**config.mk**
```make
export PLATFORM = asap7
export DESIGN_NAME = peripheral_bus
export DESIGN_NICKNAME = d
export VERILOG_FILES = /design/src/rtl/peripheral_bus.sv
export SDC_FILE = /design/constraint.sdc
export NUM_CORES = 1
export LEC_CHECK = 0
export CAP_MARGIN = 25
export CORE_UTILIZATION = 55
export CORNER = TC
export DETAILED_ROUTE_END_ITERATION = 12
export DONT_BUFFER_PORTS = 1
export MAX_ROUTING_LAYER = M5
export PLACE_DENSITY = 0.77
export RECOVER_POWER = 100
export SETUP_SLACK_MARGIN = 50.0
export SYNTH_ARGS = -nofsm -noshare
export SYNTH_HDL_FRONTEND = slang
export SYNTH_SLANG_ARGS = --single-unit
```
**constraint.sdc**
```tcl
# times in ps, capacitances in fF
create_clock -name clk -period 340 [get_ports clk]
set_input_delay 68 -clock clk [delete_from_list [all_inputs] [get_ports clk]]
set_output_delay 68 -clock clk [all_outputs]
set_load 1 [all_outputs]
```
**src/rtl/peripheral_bus.sv**
```systemverilog
// Memory-mapped timer / LED / systick responder on the CPU data-memory port.
// Reads are combinational; writes commit at the posedge where MemWrite && hit.
module peripheral_bus #(
   parameter logic [31:0] BASE_ADDR = 32'h40000000,
   parameter int          LED_WIDTH = 8
) (
   input  logic                 clk,
   input  logic                 reset,
   input  logic                 MemRead,
   input  logic                 MemWrite,
   input  logic [31:0]          address,
   input  logic [31:0]          write_data,
   output logic [31:0]          read_data,
   output logic                 hit,
   output logic                 irq,
   output logic [LED_WIDTH-1:0] leds
);

   localparam logic [2:0] REG_TH   = 3'd0;
   localparam logic [2:0] REG_TL   = 3'd1;
   localparam logic [2:0] REG_TCON = 3'd2;
   localparam logic [2:0] REG_LED  = 3'd3;
   localparam logic [2:0] REG_TICK = 3'd5;

   logic [31:0]          th_q, th_d;
   logic [31:0]          tl_q, tl_d;
   logic [2:0]           tcon_q, tcon_d;
   logic [LED_WIDTH-1:0] led_q, led_d;
   logic [31:0]          systick_q, systick_d;

   logic [29:0] widx;
   logic [2:0]  sel;
   logic        wr;
   logic        ovf;
   logic        irq_set;
   logic        unused_addr_lsb;

   // Word index relative to the window; addresses below BASE wrap to large values and miss.
   assign widx            = address[31:2] - BASE_ADDR[31:2];
   assign hit             = (widx <= 30'd5);
   assign sel             = widx[2:0];
   assign wr              = MemWrite && hit;
   assign unused_addr_lsb = ^address[1:0];

   assign ovf     = tcon_q[0] && (tl_q == 32'hFFFF_FFFF);
   assign irq_set = ovf && tcon_q[1];

   always_comb begin
      read_data = 32'h0;
      if (MemRead && hit) begin
         case (sel)
            REG_TH:   read_data = th_q;
            REG_TL:   read_data = tl_q;
            REG_TCON: read_data = {29'h0, tcon_q};
            REG_LED:  read_data = 32'(led_q);
            REG_TICK: read_data = systick_q;
            default:  read_data = 32'h0;
         endcase
      end
   end

   always_comb begin
      th_d      = th_q;
      tl_d      = tl_q;
      tcon_d    = {tcon_q[2] | irq_set, tcon_q[1:0]};
      led_d     = led_q;
      systick_d = systick_q + 32'd1;

      if (tcon_q[0]) begin
         tl_d = ovf ? th_q : tl_q + 32'd1;
      end

      // CPU writes override hardware updates, except a pending irq set is never dropped.
      if (wr) begin
         case (sel)
            REG_TH:   th_d   = write_data;
            REG_TL:   tl_d   = write_data;
            REG_TCON: tcon_d = {write_data[2] | irq_set, write_data[1:0]};
            REG_LED:  led_d  = write_data[LED_WIDTH-1:0];
            default:  ;
         endcase
      end
   end

   always_ff @(posedge clk or posedge reset) begin
      if (reset) begin
         th_q      <= 32'h0;
         tl_q      <= 32'h0;
         tcon_q    <= 3'h0;
         led_q     <= '0;
         systick_q <= 32'h0;
      end else begin
         th_q      <= th_d;
         tl_q      <= tl_d;
         tcon_q    <= tcon_d;
         led_q     <= led_d;
         systick_q <= systick_d;
      end
   end

   assign irq  = tcon_q[2];
   assign leds = led_q;

endmodule
```
## Word-level counts from Yosys, hierarchy flattened

Index checks and enable logic that the tools add are counted.

| storage, ports and cells | value |
|---|---|
| bits of input ports | 68 |
| output and inout port bits | 42 |
| register bits after elaboration | 107 |
| logic and storage cells | 33 |

| cells by class | value |
|---|---|
| add/sub/neg operators | 3 |
| reductions and logical operators | 8 |
| muxes and demuxes | 8 |
| order comparisons | 1 |
| equality and inequality tests | 5 |
| bitwise logic cells | 2 |

Operators with widths:

| kind | number |
|---|---|
| $mux W32 | 5 |
| $pmux W32 S5 | 1 |
| $add A32 B1 Y32 const B | 2 |
| $eq A32 B32 Y1 const B | 1 |
| $le A30 B3 Y1 const B | 1 |
| $sub A30 B29 Y30 const B | 1 |
| $eq A3 B2 Y1 const B | 2 |
| $mux W3 | 2 |
| $reduce_and A2 Y1 | 3 |
| $logic_and A1 B1 Y1 | 4 |
| $eq A3 B1 Y1 const B | 1 |
| $eq A3 B3 Y1 const B | 1 |
| $logic_not A3 Y1 | 1 |
| $or A1 B1 Y1 | 2 |

## Logic depth before layout (Yosys ltp)

Gate-level depths: netlist (run 1).

| logic depth | value |
|---|---|
| depth after elaboration | 6 |
| gate-level depth with buffers | 9 |

## Worst setup path before layout (run 1)

Ideal clock, no wire load.

| timing | value |
|---|---|
| path kind | register -> register |
| from | register tl_q[3] |
| to | register tl_q[30] |
| arrival | 343.4 ps |
| stages on the path, launching flop included | 9 |
| path slack | -28.7 ps |
| required time | 314.7 ps |
| clock period less this slack | 368.7 ps |
| path through | DFFASRHQNx1 OR5x1 OR4x1 BUFx6f OR3x2 BUFx6f OR3x1 AO32x1 AOI21x1 |

| on the way | value |
|---|---|
| word-level cells in the longest chain between the ends | 6 |
| elaborated cells on any way between the ends | 7 |
| classes of those cells | 1 x add/sub; 1 x eq/ne; 4 x mux; 1 x reduce/logical |

Ends and longest elaborated chain:

| what | line | source |
|---|---|---|
| start, declared | 26 | `logic [31:0] tl_q, tl_d;` |
| start signal, assigned | 94 | `tl_q <= tl_d;` |
| branches (longest 2 deep; another with $add A32 B1 Y32) | -- |  |
| $mux W32 (*) | 70 | `tl_d = ovf ? th_q : tl_q + 32'd1;` |
| $mux W32 (*) | 69 | `if (tcon_q[0]) begin` |
| $mux W32 | 75 | `case (sel)` |
| $mux W32 (*) | 74 | `if (wr) begin` |
| net tl_d[30] | 26 |  |

Mark *: on every way through the listed nets, which the timed path passes.
A chain may end at the register's enable or synchronous reset.

## Worst setup path after layout (run 1)

| timing | value |
|---|---|
| from | register tl_q[1] |
| to | register tl_q[18] |

The elaborated chain is that of the path after synthesis.

==> flow_summary.toml, run 1 <==
[synth]
yosys_warnings = 1
synthArstFlopShare = 1.00
synth_seq_cells = 107
netlist_area_sq_um = 100
synth.avg_cell_area_sq_um = 0.141
synth_area_leaders = "DFFASRHQNx1 (41%), NAND2x1 (6.4%), OA21x2 (6.2%), OR3x1 (4.9%), OA211x2 (3.8%)"
ys_seq_area_frac = 0.405
yosysTopAreaCell = "DFFASRHQNx1"
synth_flop_cell = "DFFASRHQNx1"
synth_top_area_frac = 0.405
synthCells = 708
synth_cell_types = 33

[detailed_routing]
wl_um = 2710
dr.pass1.iters = 5
drt-initial-drc-count = 187
vias_per_cell = 7.92
ant_nets = 0
drc = 0
num_vias = 8335
wire_per_inst_um = 2.58

[cells_and_area]
fillCellCount = 855
synthToLayoutAreaGrowth_pct = 24.5
antenna_cells = 0
drive_above_1_share = 0.431
fin_area_sq_um = 125
fin_nets = 1018

[hold_path]
min_delay_path_depth = 2
min_path_type = "input pin to flop"

[place]
port_buffers = 0
hpwlAfterDp_um = 1820
place_area_sq_um = 115
place_congestion = 0.706
place_worst_setup_slack_ps = -15.7

[sta]
relSlewSlack = -0.205
finalWorstSetupSlack_ps = -21.3
rsz0062_at_grt = "true"
maxSlewViolCount = 80
fin_skew_ps = 6.16
period_minus_slack_ps = 361
period_share = 1.06
fmax_ghz = 2.77
hold_viol_final = 0
worstMarginPinSlew_ps = 386
setup_viol = 60
final.setup.tns_ps = -455

[clocking]
clk_pin_slew_ps = 32
numCtsBuffers = 9
cts_buffer_depth = 2
clock_latency_ps = 70
tritoncts = "done"
cts_max_level = 3
cts-root-buf = "BUFx4"
cts.sinks = 107

[floorplan]
core_sq_um = 178
die_h_um = 15.5
fp.dieArea_sq_um = 240
num_io_pins = 110
die_w_um = 15.5
rows = 49
start_util = 0.563

[pwr]
power_density_nw_per_um2 = 4220
p_leak_nw = 123
ir_drop_mv = 1.98
total_power_mw = 0.527

[status]
failed_checks = "slew limit, setup timing"
outcome = "finished, violations left"

[critical_path]
end_kind = "flop"
startpoint_type = "flop"
crit_fanout = 4
required_ps = 392
rr_worst_depth = 8
crit_arrival_ps = 414
criticalPathCategory = "flop to flop"

[grt]
grt_pass1_wl_um = 3890
grt.overflow.total = 0
track_usage = 0.166
grt_pass1_vias = 7153
grt_max_degree = 80

[run]
drv_cap = 0
cell families after synthesis:
group	Yosys count	synth area share
xor gates and xnor gates	30	0.0483
other	1	0.000437
buffers and inverters	102	0.0625
DFF	107	0.405
AOI/OAI and AO/OA	216	0.255
and+or+nand+nor	252	0.229
repair_timing:
action                     4_1_cts  5_1_grt
gates resized for setup         15       24
gates cloned                     4        6
setup buffers                   18       16
hold buffers                    30       17
hold endpoints to repair        69       23
pin swaps                       69       46
setup endpoints to repair       78      120
stage by stage:
step,cells,utilization,hold WS (ps)
after CTS,1014,0.684,0.0722
after detailed placement,946,0.645,69.4
after global placement,946,0.645,68.7
after global routing,1053,0.701,0.252
after floorplan,814,-,59.5
final,1053,0.701,4.01
report_power, final:
| part | switching (mW) | leakage (nW) | internal (mW) |
|---|---|---|---|
| registers | 0.00000240 | 18.9 | 0.262 |
| logic | 0.0338 | 102 | 0.0179 |
| clock network | 0.126 | 2.18 | 0.0867 |
| total | 0.160 | 123 | 0.366 |
cells in the final DEF, fill, tap and decap left out, drive strengths merged, types with 3 or more instances in the layout:
cell / count
AND2: 36
AND3: 14
AO21: 30
AO22: 8
AO221: 11
AO32: 5
AOI21: 11
AOI211: 3
AOI221: 8
BUF: 186
DFFASRHQN: 107
INV: 54
NAND2: 73
NOR2: 21
NOR3: 3
OA21: 61
OA211: 33
OAI21: 22
OAI22: 23
OR2: 20
OR3: 57
OR4: 17
OR5: 13
TIEHI: 107
XNOR2: 10
XOR2: 20
path summary, 6_finish.rpt:
check	startpoint	endpoint	slack, ps
setup reg to reg	tl_q[1]	tl_q[18]	-21
setup / recovery	tl_q[1]	tl_q[18]	-21
hold / removal	write_data[27]	tl_q[27]	4
min in group asynchronous	reset	systick_q[27]	52
max in group asynchronous	reset	tl_q[11]	33
hold reg to reg	systick_q[16]	systick_q[16]	72
sequential cells by signal, summed over array words and instances (netlist names):
register and cells:
leds 8, systick_q 32, tcon_q 3, th_q 32, tl_q 32
final cells by class:
cell class / count / area [sq um] / share of cell area
clock buffer: 13 / 1.55 / 0.0124
timing repair buffer: 173 / 15.6 / 0.125
clock inverter: 3 / 0.233 / 0.00187
inverter: 51 / 2.23 / 0.0179
tap: 98 / 2.86 / 0.0229
multi-input combinational: 501 / 57.0 / 0.457
sequential: 107 / 40.6 / 0.325
tie: 107 / 4.68 / 0.0375
synthesized netlist by cell type, types with 8 or more instances:
library cell,instances
OAI22x1,23
DFFASRHQNx1,107
XNOR2x2,8
OR3x1,56
OA211x2,33
BUFx2,42
AOI21x1,11
XOR2x2,20
NAND2x1,73
AO221x1,11
NOR2x1,21
OAI21x1,22
AND2x2,35
OR2x2,20
INVx1,51
AO21x1,30
OR4x1,17
OR5x1,13
OA21x2,61
AND3x1,12
AOI221x1,8
layer usage:
layer | track usage | part of all wire | wire (um)
M2 | 0.301 | 0.33 | 892
M4 | 0.0406 | 0.15 | 413
M7 | - | 0 | 0
M3 | 0.250 | 0.49 | 1320
M6 | - | 0 | 0
M5 | 0.0334 | 0.031 | 85
worst max-delay path, cell delays in order (launching register included):
cell and delay (ps):
DFFASRHQNx1 66, OR5x1 57, OR4x1 57, BUFx6f 28, OR4x1 47, BUFx3 27, OAI21x1 12, AO221x1 26
AO22x2 23
(Power assumes the default switching activity.)
==> run 2, diff against run 1 <==
--- a/config.mk
+++ b/config.mk
@@ -8,6 +8,7 @@
 export CAP_MARGIN = 25
 export CORE_UTILIZATION = 55
 export CORNER = TC
+export CTS_BUF_LIST = BUFx8_ASAP7_75t_R
 export DETAILED_ROUTE_END_ITERATION = 12
 export DONT_BUFFER_PORTS = 1
 export MAX_ROUTING_LAYER = M5
==> run 2 against run 1 <==
  * Via count shrank 3.9%
  * Total power grew 3.7%
  * The flow still finishes with violations (slew limit, setup timing)
  * Largest power group unchanged
  * Highest routed layer unchanged
  * Critical endpoint unchanged
  * Sequential power is essentially flat
==> flow_summary.toml, run 2 (synthesis results as in run 1) <==
[sta]
maxSlewViolCount = 80
worstMarginPinSlew_ps = 365
hold_viol_final = 0
rsz0062_at_grt = "true"
period_minus_slack_ps = 353
setup_viol = 67
relSlewSlack = -0.139
finalWorstSetupSlack_ps = -12.9
fmax_ghz = 2.83
fin_skew_ps = 4.49
period_share = 1.04

[floorplan]
fp.dieArea_sq_um = 240
rows = 49
die_w_um = 15.5
core_sq_um = 178
die_h_um = 15.5
start_util = 0.563
num_io_pins = 110

[detailed_routing]
ant_nets = 0
wire_per_inst_um = 2.61
num_vias = 8012
drt-initial-drc-count = 239
dr.pass1.iters = 4
wl_um = 2610
vias_per_cell = 8.00
drc = 0

[critical_path]
cp-startpoint = "tl_q[1]"
required_ps = 379
timing.rr.start = "tl_q[1]"
criticalPathCategory = "flop to flop"
timing.rr.end = "tl_q[18]"
crit_arrival_ps = 392
crit_fanout = 4
end_kind = "flop"
startpoint_type = "flop"
rr_worst_depth = 8
r2r_slack_ps = -13

[hold_path]
min-delay-start = "write_data[30]"
min_path_type = "input pin to flop"
min_delay_path_depth = 2
whs_endpoint = "tl_q[30]"

[pwr]
p_leak_nw = 122
p_int_mw = 0.389
pwr-share-comb = 0.074
p_seq_frac = 0.482
p_clk_frac = 0.444
total_power_mw = 0.546
switching_power_mw = 0.157
ir_drop_mv = 2.70
power.share.switching = 0.288
power_density_nw_per_um2 = 4480

[cells_and_area]
layout_common_cells = "DFFASRHQNx1 (107), TIEHIx1 (107), BUFx3 (80)"
largestRegisters = "systick_q (32), th_q (32), tl_q (32)"
ff_latch_area_sq_um = 40.6
multi_input_area_sq_um = 57.0
synthToLayoutAreaGrowth_pct = 21.9
fin_nets = 967
fillCellCount = 851
antenna_cells = 0
fin_area_sq_um = 122
drive_above_1_share = 0.398

[run]
drv_cap = 0

[grt]
grt.overflow.total = 0
grt_max_degree = 80
grt_pass1_wl_um = 3790
grt_pass1_vias = 7002
track_usage = 0.161

[clocking]
clock_latency_ps = 57
cts_max_level = 3
numCtsBuffers = 9
cts_buffer_depth = 2
clk_pin_slew_ps = 22
cts-root-buf = "BUFx8"
cts.sinks = 107
tritoncts = "done"

[place]
place_congestion = 0.706
place_area_sq_um = 115
hpwlAfterDp_um = 1820
port_buffers = 0

[status]
failed_checks = "slew limit, setup timing"
outcome = "finished, violations left"
==> run 2: cell count changes in the layout (fill, tap and decap cells not counted), sizes merged <==
cell  change
BUF      -53
INV       +2
==> run 2: worst max-delay path by stage <==
| stage | to | slack (ps) |
|---|---|---|
| 2_1_floorplan | tl_q[30] | -29 |
| 3_3_place_gp | tl_q[24] | -12 |
| 3_5_place_dp | tl_q[17] | -16 |
| 4_1_cts | tl_q[18] | -15 |
| 5_1_grt | tl_q[18] | -21 |
| 6_report | tl_q[18] | -13 |
==> run 2: layout make-up <==
| type | instances | area share |
|---|---|---|
| tie cells | 107 | 0.0384 |
| inverters | 51 | 0.0183 |
| clock inverters | 5 | 0.00275 |
| well taps | 98 | 0.0234 |
| clock buffers | 11 | 0.0158 |
| flip-flops and latches | 107 | 0.332 |
| multi-input cells | 501 | 0.467 |
| repair buffers | 122 | 0.102 |
==> run 2: through the flow <==
stage                     hold WS, ps  TNS (ps)  setup WS, ps  cells  utilization
after floorplan                  59.5      -395         -28.7    814            -
after global placement           68.7      -306         -12.2    946        0.645
after detailed placement         69.4      -447         -15.7    946        0.645
after CTS                        6.69      -101         -15.1    980        0.673
after global routing             11.2      -811         -20.8   1002        0.686
final                            11.6      -318         -12.9   1002        0.686
==> run 2: routing by layer <==
metal / wire, um / vias up / share of wire / GRT usage
M5: 82 / 0 / 0.031 / 0.0314
M4: 424 / 76 / 0.16 / 0.0422
M3: 1270 / 733 / 0.49 / 0.243
M2: 838 / 4420 / 0.32 / 0.292
M7: 0 / - / 0 / -
M6: 0 / 0 / 0 / -
M1: - / 2783 / - / -
==> run 2: worst max-delay path, stage by stage, from the launching register on <==
cell and delay, ps:
DFFASRHQNx1 63, OR5x1 56, OR4x1 56, BUFx6f 28, OR4x1 47, BUFx3 27
OAI21x1 11, AO221x1 25, AO22x2 22
==> run 2: what timing repair did <==
item / CTS / global route
hold buffers: 0 / 0
pin swaps: 62 / 36
gates cloned: 4 / 7
setup endpoints to repair: 87 / 113
setup buffers: 14 / 15
resized for setup: 16 / 22
==> run 2: power groups by stage <==
stage	combinational, mW	clock [mW]	sequential (mW)
2_1_floorplan	0.0391	0	0.271
5_1_grt	0.0426	0.252	0.263
6_report	0.0404	0.243	0.263
4_1_cts	0.0400	0.242	0.263
3_3_place_gp	0.0391	0	0.271
3_5_place_dp	0.0395	0	0.271
==> run 3, diff against run 2 <==
--- a/config.mk
+++ b/config.mk
@@ -5,6 +5,7 @@
 export SDC_FILE = /design/constraint.sdc
 export NUM_CORES = 1
 export LEC_CHECK = 0
+export ABC_AREA = 1
 export CAP_MARGIN = 25
 export CORE_UTILIZATION = 55
 export CORNER = TC
==> run 3 against run 2 <==
  * The run ends with slew limit unresolved
  * Clock skew up 2.3 ps
  * Register-to-register slack better by 38 ps
  * Die area grew 17%
  * Largest power group is now clock
  * Via count rose by 13%
  * Cell area is 16% higher
==> flow_summary.toml, run 3 <==
[status]
outcome = "finished, violations left"
failed_checks = "slew limit"

[critical_path]
crit_arrival_ps = 366
path_buf_inv = 1
startpoint_type = "flop"
crit_fanout = 8
path_cells = "NOR2x1, NAND2x1, NOR2x1, NAND2x2, NOR2x1, NAND2x1, BUFx6f, NOR2x1, OAI21x1, AOI21x1"
slowest_delay_ps = 76
crit_top_cell = "NOR2x1"
timing.rr.start = "tl_q[10]"
required_ps = 391
end_kind = "flop"
critPathTopFamily = "simple AND/OR/NAND/NOR gates"
cp-startpoint = "tl_q[10]"
cp_slowest_cell = "DFFASRHQNx1"
criticalPathCategory = "flop to flop"

[place]
hpwlAfterDp_um = 2060
post-place-cells = 1149
place_congestion = 0.638
port_buffers = 0
place_worst_setup_slack_ps = 14.8
place_area_sq_um = 130

[synth]
synthCells = 939
synth_flop_cell = "DFFASRHQNx1"
synth_area_leaders = "DFFASRHQNx1 (34%), NOR2x1 (11%), NAND2x1 (6.8%), XOR2x2 (5.2%), INVx1 (4.7%)"
ys_seq_area_frac = 0.337
synth_seq_cells = 107
synth_top_area_frac = 0.337
synth.avg_cell_area_sq_um = 0.128
yosysMostFrequentCell = "NOR2x1"
synthArstFlopShare = 1.00
netlist_top_cells_count = "NOR2x1 (150), INVx1 (129), DFFASRHQNx1 (107)"
yosysTopAreaCell = "DFFASRHQNx1"
netlist_area_sq_um = 120
yosys_warnings = 1
synth_cell_types = 32

[grt]
grt_pass1_vias = 8131
grt_max_degree = 44
track_usage = 0.166
grt.overflow.total = 0
grt_pass1_wl_um = 4490

[clocking]
tritoncts = "done"
cts-root-buf = "BUFx8"
clk_pin_slew_ps = 29
clock_latency_ps = 60
numCtsBuffers = 9
cts_buffer_depth = 2
cts.sinks = 107
cts_max_level = 3
ctsHoldBuffers = 0

[sta]
period_share = 0.925
hold_viol_final = 0
setup_viol = 0
worstMarginPinSlew_ps = 387
relSlewSlack = -0.209
maxSlewViolCount = 42
holdWs_ps = 4.84
rsz0062_at_grt = "true"
fmax_ghz = 3.18
period_minus_slack_ps = 315
finalWorstSetupSlack_ps = 25.4
final.setup.tns_ps = 0
fin_skew_ps = 6.78

[cells_and_area]
fin_nets = 1201
synthToLayoutAreaGrowth_pct = 17.4
fillCellCount = 1124
drive_above_1_share = 0.279
layout_common_cells = "NOR2x1 (128), INVx1 (113), DFFASRHQNx1 (107), TIEHIx1 (107), NAND2x1 (93)"
final_cells = 1246
post-route-util = 0.657
largestRegisters = "systick_q (32), th_q (32), tl_q (32)"
layout.cells.most_common = "NOR2x1"
fin_area_sq_um = 141
antenna_cells = 0

[detailed_routing]
ant_nets = 0
drc = 0
num_vias = 9070
drt-initial-drc-count = 168
vias_per_cell = 7.28
wl_um = 2990
dr.pass1.iters = 4
wire_per_inst_um = 2.40

[pwr]
ir_drop_mv = 2.33
total_power_mw = 0.537
p_leak_nw = 127
power_density_nw_per_um2 = 3800

[floorplan]
rows = 54
die_w_um = 16.8
fp.dieArea_sq_um = 282
die_h_um = 16.8
num_io_pins = 110
core_sq_um = 215
start_util = 0.560

[hold_path]
min_path_type = "input pin to flop"
min-delay-start = "write_data[23]"

[run]
drv_cap = 0
==> run 3: per-layer routing <==
metal | part of all wire | up-vias | wire (um) | global-route usage
M7 | 0 | - | 0 | -
M6 | 0 | 0 | 0 | -
M5 | 0.043 | 0 | 127 | 0.0331
M4 | 0.16 | 126 | 485 | 0.0463
M3 | 0.48 | 745 | 1450 | 0.255
M2 | 0.31 | 4918 | 925 | 0.290
M1 | - | 3281 | - | -
==> run 3: logic make-up (layout without fill, tap and decap cells) <==
kind of cell    Yosys count  after routing  synth area share
simple gates            413            413             0.344
compound gates          203            203             0.184
buf+inv                 172            265            0.0775
flops                   107            107             0.337
xor+xnor                 43             43            0.0573
other cells               1            107          0.000364
==> run 3: layout make-up <==
type	count	area, sq um	area share
Tap cell	108	3.15	0.0223
Timing Repair Buffer	117	11.1	0.0782
Sequential cell	107	40.6	0.287
Clock inverter	7	1.72	0.0122
Tie cell	107	4.68	0.0331
Inverter	132	6.27	0.0444
Multi-Input combinational cell	659	72.3	0.512
Clock buffer	9	1.57	0.0111
==> run 3: repair_timing <==
item                                    4_1_cts  5_1_grt
cloned                                        4        1
pin swaps                                    26       20
endpoints found under the setup margin       68       65
gates resized for setup                      57       23
setup buffers                                55       21
==> run 3: power breakdown <==
group | switching [mW] | internal (mW)
combinational | 0.0330 | 0.0124
sequential | 0.0000000346 | 0.218
clock | 0.162 | 0.110
total | 0.195 | 0.341
==> run 3: worst paths after layout <==
check                          endpoint  slack [ps]  cells after the start
setup / recovery               tl_q[25]          25                     10
hold / removal                 tl_q[23]           5                      2
setup reg to reg               tl_q[25]          25                     10
hold reg to reg            systick_q[0]          57                      0
max in group asynchronous      th_q[11]          48                      2
min in group asynchronous       leds[7]          84                      1
